## src/rtl/vctrl_config_sequencer.sv

```systemverilog
// Write-port sequencer for the vector control register file: round-robin between scalar
// writes and matmul shape commands (expanded to mask writes). Optional VCTRL_SETVL_EN adds a vl write.
module vctrl_config_sequencer #(
  parameter int WIDTH       = 32,
  parameter int LOG2NUMREGS = 5,
  parameter int MMSIZE      = 8,
  parameter int LOG2MMSIZE  = 3
) (
  input  logic                   clk,
  input  logic                   resetn,
  input  logic                   s_req,
  input  logic [LOG2NUMREGS-1:0] s_reg,
  input  logic [WIDTH-1:0]       s_data,
  output logic                   s_gnt,
  input  logic                   cfg_valid,
  output logic                   cfg_ready,
  input  logic [LOG2MMSIZE:0]    cfg_arows,
  input  logic [LOG2MMSIZE:0]    cfg_acols,
  input  logic [LOG2MMSIZE:0]    cfg_bcols,
  output logic [LOG2NUMREGS-1:0] c_reg,
  output logic [WIDTH-1:0]       c_writedatain,
  output logic                   c_we,
  output logic                   busy,
  output logic                   done
);
  localparam int FW = LOG2MMSIZE + 1;

  typedef enum logic [2:0] {
    IDLE,
    W_AROWS,
    W_ACOLS,
    W_BCOLS
`ifdef VCTRL_SETVL_EN
    , W_VL
`endif
  } state_t;

  state_t                 state_q, state_d;
  logic                   last_cfg_q, last_cfg_d;
  logic [FW-1:0]          acols_q, acols_d;
  logic [FW-1:0]          bcols_q, bcols_d;
  logic                   c_we_q, c_we_d;
  logic [LOG2NUMREGS-1:0] c_reg_q, c_reg_d;
  logic [WIDTH-1:0]       c_data_q, c_data_d;
  logic                   done_q, done_d;

`ifdef VCTRL_SETVL_EN
  logic [FW-1:0]          arows_q, arows_d;
  logic [2*FW-1:0]        vl_prod;
  assign vl_prod = (2*FW)'(arows_q) * (2*FW)'(bcols_q);
`endif

  // Thermometer mask; fields >= MMSIZE saturate naturally since only MMSIZE bits are produced.
  function automatic logic [WIDTH-1:0] mask(input logic [FW-1:0] n);
    logic [WIDTH-1:0] m;
    m = '0;
    for (int unsigned i = 0; i < MMSIZE; i++) m[i] = (i < 32'(n));
    return m;
  endfunction

  // The output registers are loaded one state ahead, so the write shown in
  // state W_X is the one computed while leaving the previous state.
  always_comb begin
    state_d    = state_q;
    last_cfg_d = last_cfg_q;
    acols_d    = acols_q;
    bcols_d    = bcols_q;
`ifdef VCTRL_SETVL_EN
    arows_d    = arows_q;
`endif
    c_we_d     = 1'b0;
    c_reg_d    = c_reg_q;
    c_data_d   = c_data_q;
    done_d     = 1'b0;
    s_gnt      = 1'b0;
    cfg_ready  = 1'b0;
    case (state_q)
      IDLE: begin
        if (resetn) begin
          if (s_req && (!cfg_valid || last_cfg_q)) begin
            s_gnt      = 1'b1;
            last_cfg_d = 1'b0;
            c_we_d     = 1'b1;
            c_reg_d    = s_reg;
            c_data_d   = s_data;
          end else if (cfg_valid) begin
            cfg_ready  = 1'b1;
            last_cfg_d = 1'b1;
            acols_d    = cfg_acols;
            bcols_d    = cfg_bcols;
`ifdef VCTRL_SETVL_EN
            arows_d    = cfg_arows;
`endif
            c_we_d     = 1'b1;
            c_reg_d    = LOG2NUMREGS'(31);
            c_data_d   = mask(cfg_arows);
            state_d    = W_AROWS;
          end
        end
      end
      W_AROWS: begin
        c_we_d   = 1'b1;
        c_reg_d  = LOG2NUMREGS'(30);
        c_data_d = mask(acols_q);
        state_d  = W_ACOLS;
      end
      W_ACOLS: begin
        c_we_d   = 1'b1;
        c_reg_d  = LOG2NUMREGS'(29);
        c_data_d = mask(bcols_q);
`ifndef VCTRL_SETVL_EN
        done_d   = 1'b1;
`endif
        state_d  = W_BCOLS;
      end
      W_BCOLS: begin
`ifdef VCTRL_SETVL_EN
        c_we_d   = 1'b1;
        c_reg_d  = '0;
        c_data_d = WIDTH'(vl_prod);
        done_d   = 1'b1;
        state_d  = W_VL;
`else
        state_d  = IDLE;
`endif
      end
`ifdef VCTRL_SETVL_EN
      W_VL:    state_d = IDLE;
`endif
      default: state_d = IDLE;
    endcase
  end

  always_ff @(posedge clk or negedge resetn) begin
    if (!resetn) begin
      state_q    <= IDLE;
      last_cfg_q <= 1'b1;
      acols_q    <= '0;
      bcols_q    <= '0;
`ifdef VCTRL_SETVL_EN
      arows_q    <= '0;
`endif
      c_we_q     <= 1'b0;
      c_reg_q    <= '0;
      c_data_q   <= '0;
      done_q     <= 1'b0;
    end else begin
      state_q    <= state_d;
      last_cfg_q <= last_cfg_d;
      acols_q    <= acols_d;
      bcols_q    <= bcols_d;
`ifdef VCTRL_SETVL_EN
      arows_q    <= arows_d;
`endif
      c_we_q     <= c_we_d;
      c_reg_q    <= c_reg_d;
      c_data_q   <= c_data_d;
      done_q     <= done_d;
    end
  end

  assign c_we          = c_we_q;
  assign c_reg         = c_reg_q;
  assign c_writedatain = c_data_q;
  assign done          = done_q;
  assign busy          = (state_q != IDLE);

endmodule

```

## config.mk

```make
export PLATFORM = asap7
export DESIGN_NAME = vctrl_config_sequencer
export DESIGN_NICKNAME = d
export VERILOG_FILES = /design/src/rtl/vctrl_config_sequencer.sv
export SDC_FILE = /design/constraint.sdc
export NUM_CORES = 1
export LEC_CHECK = 0
export ABC_AREA = 1
export BUFFER_PORTS_ARGS = -buffer_cell BUFx2_ASAP7_75t_R
export CELL_PAD_IN_SITES_DETAIL_PLACEMENT = 1
export CELL_PAD_IN_SITES_GLOBAL_PLACEMENT = 1
export CORE_ASPECT_RATIO = 0.75
export CORE_MARGIN = 3
export CORE_UTILIZATION = 31
export CORNER = TC
export CTS_BUF_LIST = BUFx8_ASAP7_75t_R
export DETAILED_ROUTE_END_ITERATION = 10
export PLACE_DENSITY_LB_ADDON = 0.2
export SLEW_MARGIN = 20
export SYNTH_ARGS = -nofsm -noshare
export SYNTH_HDL_FRONTEND = slang
export SYNTH_SLANG_ARGS = --single-unit
export TNS_END_PERCENT = 10
```

## constraint.sdc

```tcl
# times in ps, capacitances in fF
create_clock -name clk -period 230 [get_ports clk]
set_clock_uncertainty 20 [all_clocks]
set_input_delay 23 -clock clk [delete_from_list [all_inputs] [get_ports clk]]
set_output_delay 23 -clock clk [all_outputs]
set_load 1 [all_outputs]
```

; Yosys cells after proc, flatten, opt, wreduce, memory -nomap -nowiden
; Cells that the tools add are included.
; W data, S select, Z words.
[word_totals]
inputBits = 53
output_inout_bits = 42
wordCells = 76
regBits = 51
[op_classes]
magnitude_cmp = 24
n_mux = 25
bitwise_logic = 1
n_reduce_logical = 12
n_eq_ne = 6
[ops]
columns = op, count
row1 = $mux W32, 3
row2 = $pmux W32 S3, 1
row3 = $lt A3 B4 Y1 const A, 12
row4 = $lt A1 B4 Y1 const A, 6
row5 = $lt A2 B4 Y1 const A, 6
row6 = $mux W5, 3
row7 = $pmux W5 S3, 1
row8 = $mux W1, 12
row9 = $mux W3, 3
row10 = $pmux W3 S3, 1
row11 = $reduce_and A3 Y1, 3
row12 = $ne A2 B2 Y1 const B, 3
row13 = $reduce_bool A3 Y1, 2
row14 = $reduce_and A4 Y1, 1
row15 = $eq A3 B1 Y1 const B, 1
row16 = $eq A3 B2 Y1 const B, 1
row17 = $logic_not A3 Y1, 1
row18 = $ne A3 B3 Y1 const B, 1
row19 = $pmux W1 S2, 1
row20 = $reduce_bool A2 Y1, 1
row21 = $reduce_or A2 Y1, 1
row22 = $logic_and A1 B1 Y1, 1
row23 = $logic_not A1 Y1, 1
row24 = $logic_or A1 B1 Y1, 1
row25 = $not A1 Y1, 1

; Longest topological paths before layout
; Gate-level depths: netlist of the first run.
[depth]
depth_word = 6
depth_mapped = 8
depth_no_buf = 7

; Worst setup path after synthesis of the first run
; Ideal clock, no wire load.
[synth_timing]
kind = reg-to-reg
start = register state_q[1]
end = register c_data_q[6], in the netlist c_writedatain[6]
n_path_buf = 1
required_ps = 184.4
stages_incl_launch_ff = 8
setup_time_ps = 25.6
slack_ps = -34.1
period_less_slack_ps = 264.1
t_arrival_ps = 218.5
cell_sequence = DFFASRHQNx1 > BUFx6f > AND2x4 > NAND2x2 > OAI21x1 > NAND2x1 > NOR2x1 > AOI21x1
[synth_between]
elab_chain_len = 3
word_cells_on_any_way = 8
classes_between = 4 x eq/ne / 1 x mux / 3 x reduce/logical
[synth_rtl]
columns = element, line_no
row1 = start: declaration, 38  ; state_t state_q, state_d;
row2 = start signal: assignment, 148  ; state_q <= state_d;
row3 = "$eq A3 B2 Y1, or another cell as far along", 77  ; case (state_q)
row4 = "$reduce_bool A3 Y1 (no line), or another cell as far along", --
row5 = $reduce_and A3 Y1 (no line), --
row6 = end signal: assignment, 157  ; c_data_q <= c_data_d;
row7 = end: declaration, 44  ; logic [WIDTH-1:0] c_data_q, c_data_d;
; Several ways; a longest one is shown, not always the timed one.
; A chain may end at the register's enable or synchronous reset.

; Final worst setup path of the first run
[layout_timing]
start = register state_q[1]
end = output cfg_ready
[layout_between]
elab_chain_len = 2
[layout_rtl]
columns = element, line_no
row1 = $logic_not A3 Y1, 77
row2 = $mux W1, 77
row3 = end: declaration, 16  ; output logic cfg_ready,
; Every way passes these cells.

==> run metrics, run 1 <==
synth warn=1; Floorplan Core Area=121 um^2; Max Slew Vio Count=0; die height=15.7 um; row cnt=35; ratio of cells with drive above 1 in the final layout=48.7%; Cell variety after synth=26; peak supply drop=7590 uV; GRT overflow=0; clk sinks=50; Post-DRT Antenna Nets=0; Fill cells=887; arrival time worst endpoint=239 ps; violated checks=negative setup slack; total wire length=1200 um; Syn Area/Cell=0.145 um^2; I/O Pins=95; Worst-Margin Slew=109 ps; FF-to-FF path depth=9; drt via density=5.60; initial core utilization=32.0%; Layout Nets=590; final hold violation count=0; pwr dens=25700 nW/um^2; CP Capture Type=output port; worst setup margin=-52.3 ps; largest net degree at the start of global routing=37; sequential area share after synthesis=48.8%; P_leak=47.8 nW; Fmax=3.54 GHz; drt first pass iters=5; first-pass GRT wire length=1860 um; CP max stage delay=70 ps; diode count=0; worst min-delay path class=in2reg; Layout area overhead=59.6%; outcome=finished with violations; Tot GR Track Use=4.90%; Max-cap violations=0; Crit path depth=6; crit path cell chain=BUFx3, AND3x4, NAND2x2, NOR2x2, BUFx3, BUFx6f; CTS root buf=BUFx8; # H-tree levels=2; Relative slew margins=66.0%; CP max stage cell=DFFASRHQNx1; TritonCTS clock tree=built; Tmin final=282 ps; vias in the first global route=3531; worst slack, placed=-42.2 ps; Post-Syn Instances=267; Die Width=18.9 um; hold depth=4; Remaining DRCs=0; most frequent CP cell=BUFx3; RD Place Congestion=0.518; unrepaired setup endpoints after global routing=yes; CP Buf/Inv Count=3; CTS clk-pin slew, worst paths=19 ps; CTS max path bufs=2; cts bufs inserted=5; Tcrit/Tclk final=123%; die area=297 um^2; WL/cell=1.97 um; flops & latches, synth=50; hold_ws=1.03 ps; DRT iter0 DRCs=54; Worst Path Max Fanout=3; Mapped Area=38.8 um^2; crit-path leading delay family=flip-flops; Req. time, crit path=187 ps; dpl hpwl=919 um; element type at the critical path start=flip-flop; # setup viols final=50; CP Class=reg2out; max reg flops=32; IO Port Bufs=94; Skew-Pair Late Insertion Delay=50 ps; via count=3403
synth_stat cells:
cell type / n / area (um^2)
INVx1: 57 / 2.49
DFFASRHQNx1: 50 / 19.0
NOR2x1: 26 / 2.27
AO32x1: 24 / 2.80
NAND2x1: 17 / 1.49
AOI21x1: 14 / 1.63
AO21x1: 12 / 1.05
AOI22x1: 8 / 1.17
AND3x1: 7 / 0.612
BUFx2: 7 / 0.510
NOR2x2: 7 / 1.02
NAND3x1: 5 / 0.802
OAI21x1: 5 / 0.583
AND2x2: 4 / 0.350
BUFx6f: 3 / 0.437
INVx2: 3 / 0.175
NAND2x2: 3 / 0.437
NOR3x1: 3 / 0.481
OA21x2: 3 / 0.306
AOI211x1: 2 / 0.350
BUFx3: 2 / 0.175
AND2x4: 1 / 0.146
BUFx12f: 1 / 0.262
OR3x1: 1 / 0.0875
TIEHIx1: 1 / 0.0437
XNOR2x1: 1 / 0.175
per-layer routing:
| metal | share of wire (%) | global-route usage [%] | routed length, um | vias up |
|---|---|---|---|---|
| M7 | 0 | 0 | 0 | - |
| M6 | 0 | 0 | 0 | 0 |
| M5 | 9.4 | 2.79 | 113 | 0 |
| M4 | 11 | 2.69 | 130 | 66 |
| M3 | 44 | 9.26 | 527 | 170 |
| M2 | 36 | 9.37 | 427 | 1811 |
| M1 | - | - | - | 1356 |
cells in the final DEF (no fill, tap or decap), drive strengths merged:
cell type | Yosys | routed
BUF | 13 | 232
INV | 60 | 63
DFFASRHQN | 50 | 50
TIEHI | 1 | 50
NOR2 | 33 | 33
AO32 | 24 | 24
NAND2 | 20 | 20
AOI21 | 14 | 14
AO21 | 12 | 12
AOI22 | 8 | 8
AND3 | 7 | 7
OAI21 | 5 | 5
NAND3 | 5 | 5
AND2 | 5 | 5
NOR3 | 3 | 3
OA21 | 3 | 3
AOI211 | 2 | 2
XNOR2 | 1 | 1
OR3 | 1 | 1
through the flow:
| step | util [%] | setup TNS [ps] | cell area, um^2 | power (mW) | std cells |
|---|---|---|---|---|---|
| final | 51.0 | -1295 | 62.0 | 1.59 | 608 |
| after global routing | 51.0 | -1671 | 62.0 | 1.67 | 608 |
| after CTS | 50.7 | -1178 | 61.6 | 1.60 | 607 |
| after detailed placement | 42.6 | -1060 | 51.7 | 1.29 | 498 |
| after global placement | 42.6 | -919 | 51.7 | 1.28 | 498 |
| after floorplan | - | -681 | 41.0 | 1.04 | 316 |
layout make-up:
cell class	instances	area [um^2]	area share [%]
sequential	50	19.0	30.6
timing repair buffer	227	18.8	30.3
multi-input combinational	143	16.1	26.0
inverter	60	2.74	4.42
tie	50	2.19	3.53
tap	70	2.04	3.29
clock buffer	5	0.875	1.41
clock inverter	3	0.248	0.400
power breakdown:
group	leakage, nW	switching, mW	internal, mW
Sequential	8.23	0.0618	0.362
Clock	1.48	0.0904	0.0805
Combinational	38.1	0.511	0.487
worst paths after layout:
kind,slack (ps),endpoint,from
worst max-delay path,-52,cfg_ready,state_q[1]$_DFFE_PN0P_
worst min register to register,36,c_reg[4]$_DFFE_PN0P_,c_reg[4]$_DFFE_PN0P_
min in group asynchronous,8,c_writedatain[6]$_DFFE_PN0P_,resetn
max in group asynchronous,143,last_cfg_q$_DFFE_PN1P_,resetn
worst min-delay path,1,c_writedatain[7]$_DFFE_PN0P_,cfg_arows[3]
worst max register to register,-42,acols_q[1]$_DFFE_PN0P_,state_q[1]$_DFFE_PN0P_
worst min-delay path, delay by kind of cell:
| family | cells | cell delay [ps] |
|---|---|---|
| AO/OA/AOI/OAI | 2 | 23 |
| buffers and inverters | 2 | 40 |
repair_timing:
| action | CTS | global route |
|---|---|---|
| cloned | 1 | 0 |
| setup buffers | 14 | 1 |
| gates resized for setup | 28 | 5 |
| setup endpoints to repair | 50 | 52 |
| endpoints found under the hold margin | 94 | 0 |
| hold buffers | 86 | 0 |
| pin swaps | 20 | 14 |
logic make-up (layout without fill, tap and decap cells):
| group | after synthesis | count (layout) | synth area share (%) |
|---|---|---|---|
| AND/OR/NAND/NOR | 74 | 74 | 19.8 |
| AO/OA/AOI/OAI | 68 | 68 | 20.3 |
| other | 1 | 50 | 0.113 |
| flip-flops | 50 | 50 | 48.8 |
| buffers and inverters | 73 | 295 | 10.4 |
| XOR/XNOR | 1 | 1 | 0.451 |
Power figures use the tool's default switching activity.
==> run 2, diff against run 1 <==
SKIP_LAST_GASP = 1   (was default)
==> run metrics, run 2 (same netlist as run 1, synthesis figures left out) <==
RD Place Congestion=0.518 (unchanged); Req. time, crit path=187 ps (about the same); ratio of cells with drive above 1 in the final layout=48.5% (-0.19 points); CP Capture Type=output port; violated checks=negative setup slack; GRT overflow=0 (unchanged); most frequent CP cell=BUFx3; Worst Path Max Fanout=3 (unchanged); via count=3428 (+0.73%); dpl hpwl=919 um (unchanged); vias in the first global route=3539 (+0.23%); Remaining DRCs=0 (unchanged); I/O Pins=95 (unchanged); IO Port Bufs=94 (unchanged); worst min-delay path class=in2reg; peak supply drop=7450 uV (-1.8%); Die Width=18.9 um (unchanged); crit path cell chain=BUFx3, AND3x4, NAND2x2, NOR2x2, BUFx3, BUFx6f; CP Class=reg2out; first-pass GRT wire length=1870 um (+0.11%); Floorplan Core Area=121 um^2 (unchanged); WL/cell=1.98 um (+0.25%); CP max stage cell=DFFASRHQNx1; cts bufs inserted=5 (unchanged); initial core utilization=32.0% (unchanged); drt first pass iters=3 (-2); CP Buf/Inv Count=3 (unchanged); unrepaired setup endpoints after global routing=yes; Tmin final=282 ps (-0.291 ps); # setup viols final=51 (+2.0%); Max Slew Vio Count=0 (unchanged); crit-path leading delay family=flip-flops; total wire length=1200 um (+0.25%); # H-tree levels=2 (unchanged); DRT iter0 DRCs=56 (+3.7%); Worst-Margin Slew=109 ps (+0.297 ps); arrival time worst endpoint=239 ps (about the same); element type at the critical path start=flip-flop; drt via density=5.64 (+0.73%); Max-cap violations=0 (unchanged); Tcrit/Tclk final=123% (-0.13 points); die height=15.7 um (unchanged); row cnt=35 (unchanged); final hold violation count=0 (unchanged); most common cell after layout, fill and taps aside=BUFx2; diode count=0 (unchanged); Fmax=3.55 GHz (+0.10%); worst slack, placed=-42.2 ps (unchanged); Relative slew margins=65.9% (-0.093 points); CTS clk-pin slew, worst paths=19 ps (about the same); setup_tns=-1702 ps (-407 ps); clk sinks=50 (unchanged); Tot GR Track Use=4.91% (+0.0093 points); pwr dens=25500 nW/um^2 (-0.82%); Post-DRT Antenna Nets=0 (unchanged); Layout area overhead=57.7%; die area=297 um^2 (unchanged); CP max stage delay=70 ps (about the same); CTS root buf=BUFx8; P_leak=45.9 nW (-4.0%); Layout Nets=590 (unchanged); largest net degree at the start of global routing=37 (unchanged); CTS max path bufs=2 (unchanged); most frequent cells in the layout=178 x BUFx2, 55 x INVx1, 50 x DFFASRHQNx1, 50 x TIEHIx1, 34 x BUFx3; TritonCTS clock tree=built; max reg flops=32 (unchanged); worst setup margin=-52.0 ps (+0.291 ps); Skew-Pair Late Insertion Delay=50 ps (about the same); outcome=finished with violations
## run 2: final cells by class
class                   instances  area, um^2
clock buffers                   5       0.875
flip-flops and latches         50        19.0
inverters                      60        2.73
fillers                       894        60.3
repair buffers                227        18.1
clock inverters                 3       0.248
tie cells                      50        2.19
multi-input cells             143        16.1
well taps                      70        2.04
## run 2: repair_timing
item | 4_1_cts | 5_1_grt
setup buffers | 14 | 2
pin swaps | 6 | 2
cloned | 1 | 0
hold buffers | 85 | 0
setup endpoints to repair | 50 | 52
hold endpoints to repair | 93 | 0
resized for setup | 14 | 4
## run 2: layer usage
layer	part of all wire [%]	track usage (%)	wire length [um]	up-vias
M6	0	0	0	0
M3	44	9.16	524	164
M4	11	2.71	131	62
M7	0	0	0	-
M2	36	9.40	428	1846
M1	-	-	-	1356
M5	9.7	2.94	117	0
## run 2: path summary, 6_finish.rpt
| check | slack [ps] | endpoint | startpoint | depth (start not counted) |
|---|---|---|---|---|
| setup / recovery | -52 | cfg_ready | state_q[1]$_DFFE_PN0P_ | 6 |
| hold / removal | 0.5 | c_writedatain[2]$_DFFE_PN0P_ | s_data[2] | 5 |
| setup reg to reg | -45 | bcols_q[0]$_DFFE_PN0P_ | state_q[1]$_DFFE_PN0P_ | 9 |
| hold reg to reg | 36 | c_reg[2]$_DFFE_PN0P_ | c_reg[2]$_DFFE_PN0P_ | 1 |
| max in group asynchronous | 144 | last_cfg_q$_DFFE_PN1P_ | resetn | 4 |
| min in group asynchronous | 8 | c_writedatain[6]$_DFFE_PN0P_ | resetn | 4 |
## run 2: per-stage QoR
step | util, % | total power [mW] | hold WS [ps] | instance area, um^2 | instances
final | 50.4 | 1.56 | 0.487 | 61.2 | 608
after global routing | 50.4 | 1.64 | 1.17 | 61.2 | 608
after CTS | 50.2 | 1.57 | 0.0106 | 60.9 | 606
after detailed placement | 42.6 | 1.29 | 26.2 | 51.7 | 498
after global placement | 42.6 | 1.28 | 25.9 | 51.7 | 498
after floorplan | - | 1.04 | -23.7 | 41.0 | 316
## run 2: power by group
group | internal, mW | switching [mW] | leakage (nW)
logic | 0.462 | 0.504 | 36.2
clock network | 0.0804 | 0.0900 | 1.48
registers | 0.362 | 0.0613 | 8.23
total | 0.905 | 0.655 | 45.9
## run 2: worst register-to-register path, delay by kind of cell, from the launching register on
| family | cells | stage delay, ps |
|---|---|---|
| AOI/OAI and AO/OA | 1 | 17 |
| and+or+nand+nor | 4 | 65 |
| buffers and inverters | 4 | 90 |
| DFF | 1 | 70 |
==> run 3, diff against run 2 <==
BUFFER_PORTS_ARGS = -buffer_cell BUFx4_ASAP7_75t_R   (was -buffer_cell BUFx2_ASAP7_75t_R)
==> run metrics, run 3 (same netlist as run 1, synthesis figures left out) <==
# setup viols final=50 (-2.0%); P_leak=50.5 nW (+10%); RD Place Congestion=0.535 (+3.4%); Layout area overhead=62.1%; die area=297 um^2 (unchanged); setup_tns=-1407 ps (+296 ps); element type at the critical path start=flip-flop; # H-tree levels=2 (unchanged); CP Capture Type=output port; Remaining DRCs=0 (unchanged); TritonCTS clock tree=built; pwr dens=25300 nW/um^2 (-0.72%); diode count=0 (unchanged); total wire length=1190 um (-1.1%); IO Port Bufs=94 (unchanged); row cnt=35 (unchanged); dpl hpwl=945 um (+2.8%); Final Power=1.59 mW (+2.1%); peak supply drop=6020 uV (-19%); GRT overflow=0 (unchanged); vias in the first global route=3467 (-2.0%); Max Slew Vio Count=0 (unchanged); worst min-delay path class=in2reg; Req. time, crit path=187 ps (about the same); DRT iter0 DRCs=74 (+32%); CTS clk-pin slew, worst paths=18 ps (about the same); WL/cell=1.99 um (+0.74%); Worst Path Max Fanout=4 (+1); initial core utilization=32.0% (unchanged); violated checks=negative setup slack; ratio of cells with drive above 1 in the final layout=46.9% (-1.6 points); CP Class=reg2out; max reg flops=32 (unchanged); Die Width=18.9 um (unchanged); via count=3318 (-3.2%); Layout Nets=579 (-1.9%); Post-DRT Antenna Nets=0 (unchanged); Tmin final=276 ps (-5.77 ps); Tcrit/Tclk final=120% (-2.5 points); cts bufs inserted=5 (unchanged); most common cell after layout, fill and taps aside=BUFx4; Fmax=3.62 GHz (+2.1%); unrepaired setup endpoints after global routing=yes; Skew-Pair Late Insertion Delay=50 ps (about the same); most frequent cells in the layout=92 x BUFx4, 82 x BUFx2, 57 x INVx1; drt first pass iters=3 (unchanged); Max-cap violations=0 (unchanged); Tot GR Track Use=4.82% (-0.090 points); die height=15.7 um (unchanged); CTS root buf=BUFx8; arrival time worst endpoint=233 ps (-6 ps); Layout Utilization=51.8% (+1.4 points); Floorplan Core Area=121 um^2 (unchanged); first-pass GRT wire length=1810 um (-2.9%); worst setup margin=-46.2 ps (+5.77 ps); I/O Pins=95 (unchanged); drt via density=5.56 (-1.4%); Relative slew margins=65.4% (-0.54 points); CTS max path bufs=2 (unchanged); largest net degree at the start of global routing=37 (unchanged); Worst-Margin Slew=111 ps (+1.73 ps); clk sinks=50 (unchanged); outcome=finished with violations; final hold violation count=0 (unchanged)
-- run 3: what timing repair did --
action / 4_1_cts / 5_1_grt
setup endpoints to repair: 50 / 51
gates cloned: 1 / 0
endpoints found under the hold margin: 90 / 0
pin swaps: 11 / 3
setup buffers: 12 / 0
gates resized for setup: 9 / 4
hold buffers: 81 / 0
-- run 3: layout make-up --
cell class                 count  area [um^2]
clock buffer                   6         1.05
tie                           50         2.19
inverter                      60         2.68
clock inverter                 2        0.146
sequential                    50         19.0
fill                         887         58.5
timing repair buffer         216         19.9
multi-input combinational    143         15.9
tap                           70         2.04
-- run 3: per-layer routing --
layer | share of wire (%) | vias up | wire length (um) | GRT usage (%)
M7 | 0 | - | 0 | 0
M6 | 0 | 0 | 0 | 0
M5 | 11 | 0 | 128 | 3.21
M4 | 9.4 | 62 | 112 | 2.49
M3 | 42 | 153 | 502 | 8.60
M2 | 38 | 1769 | 446 | 9.54
M1 | - | 1334 | - | -
-- run 3: final timing paths --
| check | from | slack [ps] | to | cells past startpoint |
|---|---|---|---|---|
| worst max-delay path | state_q[0]$_DFFE_PN0P_ | -46 | s_gnt | 6 |
| min in group asynchronous | resetn | 11 | c_reg[0]$_DFFE_PN0P_ | 3 |
| worst min-delay path | s_data[2] | 3 | c_writedatain[2]$_DFFE_PN0P_ | 5 |
| worst max register to register | state_q[0]$_DFFE_PN0P_ | -40 | c_writedatain[7]$_DFFE_PN0P_ | 7 |
| worst min register to register | c_reg[3]$_DFFE_PN0P_ | 36 | c_reg[3]$_DFFE_PN0P_ | 1 |
| max in group asynchronous | resetn | 142 | last_cfg_q$_DFFE_PN1P_ | 4 |
-- run 3: worst max-delay path, stage by stage (launching register included) --
cell         delay, ps
DFFASRHQNx1         78
AND2x4              32
NAND2x2             12
BUFx6f              18
NOR2x2              10
BUFx6f              19
BUFx6f              16
-- run 3: report_power, final --
part	switching (mW)	internal, mW	total (mW)
sequential	0.0603	0.362	0.423
clock	0.0865	0.0924	0.179
combinational	0.499	0.491	0.991
total	0.646	0.946	1.59
-- run 3: metrics by stage --
step	worst slack, ps	cell area, um^2	hold WS (ps)	instances
6_report	-46.2	62.9	3.09	597
3_5_place_dp	-44.9	54.3	34.0	496
5_1_grt	-53.0	62.9	3.71	597
3_3_place_gp	-34.0	54.3	33.7	496
4_1_cts	-52.3	62.7	2.16	597
2_1_floorplan	-34.0	41.0	-23.7	316
